[src/rtl/seq_multiplier_pkg.sv]
// -----------------------------------------------------------------------------
// seq_multiplier_pkg
//   Shared definitions for the sequential multiplier:
//     XLEN     - operand / product width (64)
//     CNT_W    - width of the iteration counter (6 bits, counts 0..63)
//     state_t  - FSM state encoding (IDLE, RUN, DONE)
// -----------------------------------------------------------------------------
package seq_multiplier_pkg;

  localparam int XLEN  = 64;
  localparam int CNT_W = 6;

  typedef enum logic [1:0] {
    IDLE = 2'd0,
    RUN  = 2'd1,
    DONE = 2'd2
  } state_t;

endpackage : seq_multiplier_pkg

[src/rtl/seq_multiplier_adder.sv]
// -----------------------------------------------------------------------------
// bit64_adder
//   Purely combinational XLEN-bit adder used as the accumulate stage of the
//   sequential multiplier.
//   Ports:
//     a, b     in   XLEN  addends
//     sum      out  XLEN  a + b, wrapped to XLEN bits
//     carry    out  1     unsigned carry out of the top bit
//     overflow out  1     signed (two's-complement) overflow
// -----------------------------------------------------------------------------
module bit64_adder
  import seq_multiplier_pkg::*;
(
  input  logic [XLEN-1:0] a,
  input  logic [XLEN-1:0] b,
  output logic [XLEN-1:0] sum,
  output logic            carry,
  output logic            overflow
);

  assign {carry, sum} = {1'b0, a} + {1'b0, b};

  // Signed overflow: both addends share a sign that the result does not.
  assign overflow = (a[XLEN-1] == b[XLEN-1]) && (sum[XLEN-1] != a[XLEN-1]);

endmodule : bit64_adder

[src/rtl/seq_multiplier.sv]
// -----------------------------------------------------------------------------
// seq_multiplier
//   Shift-and-add multiplier producing the low XLEN bits of a*b (RV64 MUL
//   semantics; identical for signed and unsigned operands). One multiplier
//   bit is consumed per RUN cycle. With EARLY_EXIT=1 the run stops as soon
//   as no set multiplier bits remain, otherwise it always takes 64 cycles.
//   Parameters:
//     EARLY_EXIT  1 = stop when remaining multiplier is zero, 0 = 64 iterations
//   Ports:
//     clk      in   1     system clock, rising edge
//     rst_n    in   1     asynchronous active-low reset
//     start    in   1     request a multiply (sampled only while ready=1)
//     cancel   in   1     abort the current operation / suppress a start
//     a        in   XLEN  multiplicand
//     b        in   XLEN  multiplier
//     ready    out  1     high only in IDLE
//     busy     out  1     high in RUN
//     done     out  1     one-cycle pulse, product valid
//     product  out  XLEN  registered low XLEN bits of a*b
// -----------------------------------------------------------------------------
module seq_multiplier
  import seq_multiplier_pkg::*;
#(
  parameter int EARLY_EXIT = 1
) (
  input  logic            clk,
  input  logic            rst_n,
  input  logic            start,
  input  logic            cancel,
  input  logic [XLEN-1:0] a,
  input  logic [XLEN-1:0] b,
  output logic            ready,
  output logic            busy,
  output logic            done,
  output logic [XLEN-1:0] product
);

  state_t             state;
  logic [XLEN-1:0]    mcand;
  logic [XLEN-1:0]    mplier;
  logic [XLEN-1:0]    acc;
  logic [CNT_W-1:0]   count;

  logic [XLEN-1:0]    addend;
  logic [XLEN-1:0]    acc_next;
  logic [XLEN-1:0]    mplier_next;
  logic               last_iter;
  logic               adder_carry_unused;
  logic               adder_overflow_unused;

  // Multiplicand is added only when the current multiplier bit is set.
  assign addend      = mcand & {XLEN{mplier[0]}};
  assign mplier_next = mplier >> 1;

  // The final iteration is either the 64th one, or (early exit) the one that
  // shifts the last set bit out of the multiplier.
  assign last_iter = (count == CNT_W'(XLEN - 1)) ||
                     ((EARLY_EXIT != 0) && (mplier_next == '0));

  bit64_adder u_adder (
    .a        (acc),
    .b        (addend),
    .sum      (acc_next),
    .carry    (adder_carry_unused),
    .overflow (adder_overflow_unused)
  );

  // NOTE: all state lives in this one clocked block and is updated with
  // non-blocking assignments, so every right-hand side sees pre-edge values.
  always_ff @(posedge clk or negedge rst_n) begin
    if (!rst_n) begin
      state   <= IDLE;
      ready   <= 1'b1;
      busy    <= 1'b0;
      done    <= 1'b0;
      product <= '0;
      acc     <= '0;
      mcand   <= '0;
      mplier  <= '0;
      count   <= '0;
    end else begin
      case (state)
        IDLE: begin
          done <= 1'b0;
          // cancel has priority: a simultaneous start is dropped.
          if (start && !cancel) begin
            mcand  <= a;
            mplier <= b;
            acc    <= '0;
            count  <= '0;
            state  <= RUN;
            ready  <= 1'b0;
            busy   <= 1'b1;
          end
        end

        RUN: begin
          if (cancel) begin
            // Abort: product and done are left untouched.
            state <= IDLE;
            ready <= 1'b1;
            busy  <= 1'b0;
          end else begin
            acc    <= acc_next;
            mcand  <= mcand << 1;
            mplier <= mplier_next;
            // Hold at 63 instead of wrapping; RUN is always left at that point.
            if (count != CNT_W'(XLEN - 1)) begin
              count <= count + 1'b1;
            end
            if (last_iter) begin
              state   <= DONE;
              busy    <= 1'b0;
              done    <= 1'b1;
              product <= acc_next;
            end
          end
        end

        DONE: begin
          // Single-cycle pulse; cancel here leads to the same place.
          state <= IDLE;
          done  <= 1'b0;
          ready <= 1'b1;
        end

        default: begin
          state <= IDLE;
          ready <= 1'b1;
          busy  <= 1'b0;
          done  <= 1'b0;
        end
      endcase
    end
  end

endmodule : seq_multiplier
[config.mk]
export PLATFORM = asap7
export DESIGN_NAME = seq_multiplier
export DESIGN_NICKNAME = d
export VERILOG_FILES = /design/src/rtl/seq_multiplier_pkg.sv /design/src/rtl/seq_multiplier_adder.sv /design/src/rtl/seq_multiplier.sv
export SDC_FILE = /design/constraint.sdc
export NUM_CORES = 1
export LEC_CHECK = 0
export BUFFER_PORTS_ARGS = -buffer_cell BUFx2_ASAP7_75t_R
export CORE_MARGIN = 0.5
export CORE_UTILIZATION = 45
export CORNER = WC
export DETAILED_ROUTE_END_ITERATION = 12
export PLACE_DENSITY_LB_ADDON = 0.12
export SLEW_MARGIN = 20
export SYNTH_ARGS = -nofsm -noshare
export SYNTH_HDL_FRONTEND = slang
export SYNTH_HIERARCHICAL = 1
export SYNTH_MINIMUM_KEEP_SIZE = 0
export SYNTH_SLANG_ARGS = --single-unit
[constraint.sdc]
# times in ps, capacitances in fF
create_clock -name clk -period 1925 [get_ports clk]
set_input_delay 385 -clock clk [delete_from_list [all_inputs] [get_ports clk]]
set_output_delay 385 -clock clk [all_outputs]
set_load 0.5 [all_outputs]
==> results of run 1 <==
-- power by group through the flow --
stage / sequential (uW) / clock [uW] / combinational, uW
after detailed placement: 172 / 0 / 372
after CTS: 170 / 100 / 374
after global placement: 172 / 0 / 371
after floorplan: 168 / 0 / 324
after global routing: 172 / 104 / 393
final: 170 / 99.4 / 376
-- routing by layer --
metal | up-vias | wire [um] | GRT usage, %
M1 | 7236 | - | -
M2 | 11300 | 2470 | 27.6
M3 | 1071 | 3100 | 23.6
M4 | 166 | 486 | 2.21
M5 | 2 | 128 | 1.67
M6 | 2 | 0 | 0
M7 | - | 0 | 0
-- path summary, 6_finish.rpt --
check	start	end	slack [ps]	depth (start not counted)
max	mplier[0]	product[59]	1007	12
min	mcand[63]	mcand[63]	88	1
max reg2reg	mplier[0]	product[59]	1007	12
min reg2reg	mcand[63]	mcand[63]	88	1
max in group asynchronous	rst_n	product[44]	1275	5
min in group asynchronous	rst_n	mplier[40]	260	1
-- cell type report --
cell class              count  area share (%)
clock buffers              27            2.10
clock inverters             2          0.0729
inverters                 145            2.11
multi-input cells        1369            50.1
flip-flops and latches    267            33.7
well taps                 180            1.75
tie cells                 267            3.89
repair buffers            224            6.25
-- registers in the layout, summed over array words and instances, names as in the netlist --
register	count
mplier	64
count	6
product	64
state	2
ready	1
done	1
acc	64
busy	1
mcand	64
-- layout by cell type (no fill, tap or decap), types with 5 or more instances in the layout --
master,n
OR3x1,9
AND3x1,115
AO221x1,37
AND5x1,8
AND2x2,127
XOR2x2,101
OAI21x1,6
AND4x1,54
BUFx8,7
OR2x2,27
AO21x2,51
BUFx2,208
TIEHIx1,267
AO31x2,5
NAND2x1,141
DFFASRHQNx1,267
AO22x1,65
AO32x1,16
AO21x1,124
BUFx5,8
AOI21x1,138
INVx1,145
OA211x2,138
BUFx16f,19
OA21x2,18
MAJx2,69
NOR2x1,73
XNOR2x2,25
-- per-stage QoR --
| step | worst slack [ps] | std cells | total power (uW) | hold WS (ps) | utilization (%) |
|---|---|---|---|---|---|
| floorplan | 1167 | 2156 | 492 | 83.2 | - |
| global placement | 922 | 2443 | 543 | 86.8 | 49.2 |
| detailed placement | 921 | 2445 | 544 | 87.3 | 49.2 |
| CTS | 1010 | 2474 | 644 | 87.0 | 50.4 |
| global route | 978 | 2481 | 670 | 90.0 | 50.7 |
| finish | 1007 | 2481 | 646 | 87.6 | 50.7 |
-- worst register-to-register path: stages, from the launching register on --
cell and delay [ps]:
DFFASRHQNx1 110, BUFx3 122, NOR2x1 127, XOR2x2 76, AND2x2 38, AO221x1 54, AO221x1 55, OA211x2 60
AO221x2 71, AO221x1 57, XOR2x2 54, AND3x1 38, AO21x2 28
==> impl_metrics.json, run 1 <==
{
  "n_fill_cell": 3199,
  "postLayoutCellArea_um2": 300,
  "dp.final_hpwl_mm": 4.61,
  "cts_max_path_buffers": 3,
  "die_height_um": 25.4,
  "power_density_nw_per_um2": 2150,
  "fin_crit_ps": 918,
  "cts_root_buf": "BUFx8",
  "cts_buffers": 17,
  "critical-path-top-delay-family": "compound AO/OA/AOI/OAI gates",
  "leakage_uw": 3.06,
  "htree_levels": 1,
  "numPortBuffers": 198,
  "critPathSlowestCell": "BUFx3",
  "grt_pass1_wl_mm": 9.52,
  "dieWidth_um": 25.4,
  "cts.repair.resized": 0,
  "drive_gt1_share_pct": 35.8,
  "wl_per_cell_um": 2.50,
  "clock_latency_ps": 128,
  "cp-start-kind": "register",
  "drt_first_pass_iters": 4,
  "fin_skew_ps": 12.9,
  "cts_sinks": 267,
  "grt.overflow.total": 0,
  "min_period_over_period_pct": 47.7,
  "critPathMaxStageDelay_ps": 121,
  "rsz0062_at_grt": "no",
  "power.internal_uw": 384,
  "p_sw_uw": 259,
  "vias_per_cell": 7.97,
  "io_pins": 199,
  "p_clk_share_pct": 15.4,
  "final-hold-violation-count": 0,
  "combinationalPowerShare_pct": 58.2,
  "tightest_slew_ps": 273,
  "finalSetupViolCount": 0,
  "vdd_drop_max_mv": 0.632,
  "drtIter0Drc": 551,
  "place_congestion": 0.607,
  "drc": 0,
  "path_class": "reg -> reg",
  "detail-route-antenna-nets": 0,
  "tns_ps": 0,
  "syn_area_um2": 268,
  "antennaDiodeCount": 0,
  "pwr-share-seq_pct": 26.4,
  "post_cts.repair.setup_buffers": 0,
  "fmax_mhz": 1090,
  "dpl_cell_area_um2": 291,
  "avgSynthCellArea_um2": 0.142,
  "multiInputGateArea_um2": 150,
  "nets": 2424,
  "end_kind": "register",
  "switching_share_pct": 40.1,
  "die_area_um2": 646,
  "yosys_warnings": 33,
  "syn2layout_area_growth_pct": 11.9,
  "seqCellArea_um2": 101,
  "crit_arrival_ps": 1013,
  "crit_chain": "BUFx3 -> NOR2x1 -> XOR2x2 -> AND2x2 -> AO221x1 -> AO221x1 -> OA211x2 -> AO221x2 -> AO221x1 -> XOR2x2 -> AND3x1 -> AO21x2",
  "clk_pin_slew_worst_paths_ps": 22,
  "crit_buf_inv": 1,
  "required_ps": 2019,
  "vias": 19800,
  "status": "complete, no violations",
  "grt_max_degree": 91,
  "syn_inst": 1890,
  "tritoncts": "done",
  "grt_pass1_vias": 17800,
  "hold_buffers": 0,
  "crit_path_frequent_cell": "AO221x1",
  "grt_util_all_layers_pct": 11.3,
  "crit_fanout": 37,
  "hp-class": "reg -> reg",
  "wl_mm": 6.19,
  "maxSlewHeadroom_pct": 14.8,
  "finalMaxSlewViolations": 0,
  "core_area_um2": 592,
  "initial_core_util_pct": 45.3,
  "rows": 90,
  "max_cap_violations": 0
}
Note: power is estimated with default switching activity, not from simulation.
==> inputs of run 2 (changes only) <==
--- a/config.mk
+++ b/config.mk
@@ -5,6 +5,7 @@
 export SDC_FILE = /design/constraint.sdc
 export NUM_CORES = 1
 export LEC_CHECK = 0
+export ABC_AREA = 1
 export BUFFER_PORTS_ARGS = -buffer_cell BUFx2_ASAP7_75t_R
 export CORE_MARGIN = 0.5
 export CORE_UTILIZATION = 45
==> constraint.sdc (replaced) <==
# times in ps, capacitances in fF
create_clock -name clk -period 800 [get_ports clk]
set_input_delay 160 -clock clk [delete_from_list [all_inputs] [get_ports clk]]
set_output_delay 160 -clock clk [all_outputs]
set_load 0.5 [all_outputs]
==> run 2 against run 1 <==
Compared with the run above:
- cell count grew 32%
- wire length up 20%
- hold slack got worse by 45 ps
- first-iteration DRC count down 49%
- non-clock buffer count rose by 9
- critical path depth grew 3
- synthesized cell count increased by 38%
- setup slack lost 940 ps
- largest power group unchanged
==> impl_metrics.json, run 2 <==
{
  "final_util_pct": 50.6,
  "cts_max_path_buffers": 3,
  "drt_first_pass_iters": 4,
  "status": "complete, no violations",
  "crit_buf_inv": 3,
  "grt_max_degree": 83,
  "r2r-start": "mplier[0]",
  "path_class": "reg -> reg",
  "final-hold-violation-count": 0,
  "required_ps": 900,
  "rsz0062_at_grt": "no",
  "avgSynthCellArea_um2": 0.126,
  "power.total_uw": 1090,
  "n_fill_cell": 3947,
  "place_congestion": 0.646,
  "drtIter0Drc": 279,
  "htree_levels": 1,
  "cp-start-kind": "register",
  "crit_fanout": 16,
  "cts.repair.resized": 0,
  "post_cts.repair.setup_buffers": 0,
  "min_period_over_period_pct": 92.0,
  "vias_per_cell": 7.00,
  "final_common_cell": "NOR2x1",
  "fin_crit_ps": 736,
  "rows": 99,
  "wl_mm": 7.40,
  "io_pins": 199,
  "finalMaxSlewViolations": 0,
  "cts_root_buf": "BUFx8",
  "fmax_mhz": 1360,
  "vias": 23000,
  "syn2layout_area_growth_pct": 10.8,
  "final_cell_mix": "NOR2x1 (525), AO21x1 (357), DFFASRHQNx1 (267), TIEHIx1 (267), INVx1 (265)",
  "wl_per_cell_um": 2.26,
  "critPathSlowestCell": "DFFASRHQNx1",
  "syn_inst": 2606,
  "core_area_um2": 720,
  "numPortBuffers": 198,
  "critical-path-top-delay-family": "simple AND/OR/NAND/NOR gates",
  "grt_pass1_vias": 21200,
  "grt.overflow.total": 0,
  "grt_pass1_wl_mm": 11.4,
  "leakage_uw": 3.67,
  "crit_chain": "BUFx6f -> BUFx6f -> NOR2x1 -> XOR2x2 -> NAND2x2 -> NOR2x1 -> NAND2x1 -> NOR2x1 -> NAND2x1 -> AOI21x1 -> INVx1 -> AOI21x1 -> NOR2x1 -> AND3x1 -> AO21x1",
  "syn_area_um2": 329,
  "hp-class": "in -> async",
  "nets": 3153,
  "grt_util_all_layers_pct": 11.2,
  "vdd_drop_max_mv": 2.00,
  "end_kind": "register",
  "crit_path_frequent_cell": "NOR2x1",
  "reg2reg_to": "acc[60]",
  "max_cap_violations": 0,
  "r2r_setup_slack_ps": 64,
  "die_height_um": 28.0,
  "detail-route-antenna-nets": 0,
  "maxSlewHeadroom_pct": 25.4,
  "drc": 0,
  "clock_latency_ps": 130,
  "tritoncts": "done",
  "dp.final_hpwl_mm": 5.92,
  "dp_cells": 3242,
  "cts_sinks": 267,
  "die_area_um2": 785,
  "yosys_warnings": 33,
  "power_density_nw_per_um2": 3000,
  "fin_skew_ps": 15.1,
  "finalSetupViolCount": 0,
  "initial_core_util_pct": 45.6,
  "dieWidth_um": 28.0,
  "drive_gt1_share_pct": 18.5,
  "tns_ps": 0,
  "critPathMaxStageDelay_ps": 92,
  "tightest_slew_ps": 239,
  "clk_pin_slew_worst_paths_ps": 22,
  "antennaDiodeCount": 0,
  "stdcell_count": 3280,
  "crit_arrival_ps": 836,
  "hold_buffers": 0,
  "cts_buffers": 18,
  "r2r_cells": 15
}
run 2: cell type report:
type	count	area, um^2	share of cell area [%]
inverters	283	12.7	3.50
repair buffers	233	19.7	5.40
clock inverters	6	0.510	0.140
well taps	248	7.23	1.99
tie cells	267	11.7	3.21
clock buffers	26	6.53	1.79
multi-input cells	1950	205	56.2
flip-flops and latches	267	101	27.8
run 2: worst max-delay path by stage:
stage,from,end,cells after the start
6_report,mplier[0],acc[60],15
5_1_grt,mplier[0],acc[60],15
4_1_cts,mplier[0],acc[60],15
3_5_place_dp,mplier[0],acc[60],15
3_3_place_gp,mplier[0],acc[60],15
2_1_floorplan,mplier[0],acc[50],14
run 2: report_power, final:
part	internal, uW	switching [uW]
clock network	135	115
logic	197	259
registers	323	61.4
total	655	435
run 2: worst register-to-register path: stages, from the launching register on:
cell	delay, ps
DFFASRHQNx1	92
BUFx6f	48
BUFx6f	61
NOR2x1	54
XOR2x2	61
NAND2x2	34
NOR2x1	38
NAND2x1	51
NOR2x1	40
NAND2x1	41
AOI21x1	42
INVx1	30
AOI21x1	22
NOR2x1	29
AND3x1	42
AO21x1	25
run 2: routing by layer:
metal / part of all wire, % / global-route usage, % / wire length (um) / up-vias
M7: 0 / 0 / 0 / -
M4: 7.2 / 2.37 / 533 / 149
M6: 0 / 0 / 0 / 0
M5: 2.6 / 2.11 / 190 / 0
M1: - / - / - / 8902
M2: 40 / 26.7 / 2980 / 12900
M3: 50 / 23.3 / 3700 / 996
run 2: through the flow:
step | hold slack [ps] | cell area [um^2] | worst slack (ps)
after CTS | 45.2 | 362 | 71.0
after floorplan | 79.3 | 340 | 133
after global routing | 39.5 | 364 | 47.1
after global placement | 82.4 | 355 | 72.6
after detailed placement | 82.9 | 355 | 71.9
final | 42.6 | 364 | 64.1
==> inputs of run 3 (changes only) <==
--- a/config.mk
+++ b/config.mk
@@ -11,10 +11,8 @@
 export CORE_UTILIZATION = 45
 export CORNER = WC
 export DETAILED_ROUTE_END_ITERATION = 12
-export PLACE_DENSITY_LB_ADDON = 0.12
+export PLACE_DENSITY_LB_ADDON = 0.3
 export SLEW_MARGIN = 20
 export SYNTH_ARGS = -nofsm -noshare
 export SYNTH_HDL_FRONTEND = slang
-export SYNTH_HIERARCHICAL = 1
-export SYNTH_MINIMUM_KEEP_SIZE = 0
 export SYNTH_SLANG_ARGS = --single-unit
==> run 3 against run 2 <==
Compared with the run above:
- fmax shrank 1.3%
- clock power is essentially flat
- count of clock-buffer cells in the layout unchanged
- setup slack worse by 9.7 ps
- sequential power is 27% higher
- combinational power is 77% higher
- die area shrank 4.2%
- cell count is 3.0% lower
- global-route usage up 1.1 points
- via count rose by 2.8%
- synthesized cell count decreased by 3.9%
- critical path depth is 1 lower
==> impl_metrics.json, run 3 <==
{
  "status": "complete, no violations",
  "final_common_cell": "INVx1",
  "path_class": "reg -> reg",
  "yosys_warnings": 1,
  "power_density_nw_per_um2": 4440,
  "post_cts.repair.setup_buffers": 0,
  "final-hold-violation-count": 0,
  "fin_skew_ps": 14.1,
  "finalMaxSlewViolations": 0,
  "synthFlopType": "DFFASRHQNx1",
  "antennaDiodeCount": 0,
  "tns_ps": 0,
  "vias_per_cell": 7.42,
  "numPortBuffers": 198,
  "required_ps": 888,
  "min_period_over_period_pct": 93.2,
  "grt_pass1_wl_mm": 11.9,
  "grt_pass1_vias": 21600,
  "wl_mm": 7.81,
  "combinationalPowerShare_pct": 52.3,
  "dieWidth_um": 27.4,
  "final_cell_mix": "INVx1 (460), NOR2x1 (271), DFFASRHQNx1 (267), TIEHIx1 (267), AOI21x1 (238)",
  "core_area_um2": 690,
  "io_pins": 199,
  "pwr-share-seq_pct": 31.5,
  "cts_sinks": 267,
  "syn_area_um2": 314,
  "htree_levels": 1,
  "clock_latency_ps": 133,
  "drt_first_pass_iters": 6,
  "rows": 97,
  "initial_core_util_pct": 45.6,
  "place_congestion": 0.661,
  "syn_inst": 2505,
  "switching_share_pct": 45.3,
  "end_kind": "register",
  "synth_top_area_share_pct": 32.2,
  "cts.repair.resized": 0,
  "p_clk_share_pct": 16.2,
  "cts_max_path_buffers": 3,
  "tritoncts": "done",
  "fin_crit_ps": 746,
  "n_fill_cell": 3646,
  "leakage_uw": 3.56,
  "yosysSeqAreaShare_pct": 32.2,
  "hp-class": "in -> async",
  "power.internal_uw": 845,
  "maxSlewHeadroom_pct": 21.3,
  "cts_buffers": 18,
  "dp.final_hpwl_mm": 6.31,
  "detail-route-antenna-nets": 0,
  "clk_pin_slew_worst_paths_ps": 22,
  "synth_common_cells": "INVx1 (463), NOR2x1 (271), DFFASRHQNx1 (267)",
  "crit_fanout": 11,
  "vdd_drop_max_mv": 1.91,
  "wl_per_cell_um": 2.45,
  "drive_gt1_share_pct": 19.3,
  "max_cap_violations": 0,
  "yosys-top-cells-area": "DFFASRHQNx1 (32%), AOI21x1 (8.8%), OAI21x1 (8.2%)",
  "synth.most_common_cell": "INVx1",
  "p_sw_uw": 704,
  "synth.largest_area_cell": "DFFASRHQNx1",
  "rsz0062_at_grt": "no",
  "tightest_slew_ps": 252,
  "dpl_cell_area_um2": 342,
  "hold_buffers": 0,
  "postLayoutCellArea_um2": 350,
  "grt.overflow.total": 0,
  "cts_root_buf": "BUFx8",
  "drc": 0,
  "finalSetupViolCount": 0,
  "cp-start-kind": "register",
  "die_area_um2": 752,
  "grt_util_all_layers_pct": 12.3,
  "syn2layout_area_growth_pct": 11.3,
  "async_reset_ff_share_pct": 100,
  "drtIter0Drc": 502,
  "avgSynthCellArea_um2": 0.125,
  "vias": 23600,
  "die_height_um": 27.4,
  "crit_arrival_ps": 833,
  "grt_max_degree": 85,
  "nets": 3060,
  "fmax_mhz": 1340,
  "synth.distinct_cells": 37,
  "yosys_register_bits": 267
}
==> run 3: area by class of cell <==
cell class | instances | area, um^2 | area share (%)
Clock inverter | 6 | 1.06 | 0.304
Tap cell | 243 | 7.09 | 2.02
Timing Repair Buffer | 236 | 18.4 | 5.25
Tie cell | 267 | 11.7 | 3.34
Clock buffer | 26 | 6.36 | 1.82
Inverter | 488 | 21.8 | 6.24
Multi-Input combinational cell | 1649 | 182 | 52.1
Sequential cell | 267 | 101 | 28.9
==> run 3: logic make-up (layout without fill, tap and decap cells) <==
kind of cell,count (synthesis),count (layout),synth area share [%]
AO/OA/AOI/OAI,816,816,28.9
AND/OR/NAND/NOR,718,718,23.2
buffers and inverters,588,756,9.79
flip-flops,267,267,32.2
XOR/XNOR,112,112,5.74
adder cells (fa/ha/maj),3,3,0.148
other,1,267,0.0139
==> run 3: routing by layer <==
metal / track usage, % / part of all wire [%] / routed length [um] / vias up
M7: 0 / 0 / 0 / -
M6: 0 / 0 / 0 / 0
M5: 2.00 / 2.4 / 191 / 0
M4: 3.70 / 12 / 944 / 175
M3: 24.6 / 48 / 3760 / 1519
M2: 29.9 / 37 / 2910 / 13200
M1: - / - / - / 8727
==> run 3: through the flow <==
step | std cells | hold slack, ps | setup slack, ps | util [%] | total power (uW)
floorplan | 2771 | 80.6 | 120 | - | 1210
global placement | 3148 | 84.5 | 84.7 | 49.6 | 1290
detailed placement | 3148 | 84.9 | 79.8 | 49.6 | 1300
CTS | 3180 | 55.4 | 69.6 | 50.7 | 1550
global route | 3182 | 50.0 | 43.2 | 50.7 | 1610
finish | 3182 | 50.6 | 54.3 | 50.7 | 1550
==> run 3: worst max-delay path: stages (launching register included) <==
cell and delay [ps]:
DFFASRHQNx1 86, BUFx6f 44, BUFx2 76, NOR2x2 45, XOR2x2 79, INVx1 45, NAND2x2 41, NOR2x1 43
NAND2x1 50, NOR2x1 38, NAND2x1 35, AOI21x1 30, OAI21x1 29, NAND2x1 29, OAI21x1 22
==> run 3: power by group through the flow <==
stage | logic [uW] | clock network, uW | registers, uW
floorplan | 728 | 0 | 478
global placement | 799 | 0 | 492
detailed placement | 808 | 0 | 493
CTS | 810 | 253 | 489
global route | 851 | 263 | 496
finish | 813 | 251 | 489
==> run 3: worst paths after layout <==
| kind | start | end | slack, ps | cells after the start |
|---|---|---|---|---|
| worst min register to register | count[2] | count[2] | 84 | 1 |
| worst max-delay path | mplier[0] | acc[59] | 54 | 14 |
| max in group asynchronous | rst_n | product[7] | 526 | 2 |
| worst max register to register | mplier[0] | acc[59] | 54 | 14 |
| min in group clk | b[63] | mplier[63] | 61 | 2 |
| worst min-delay path | rst_n | product[59] | 51 | 1 |
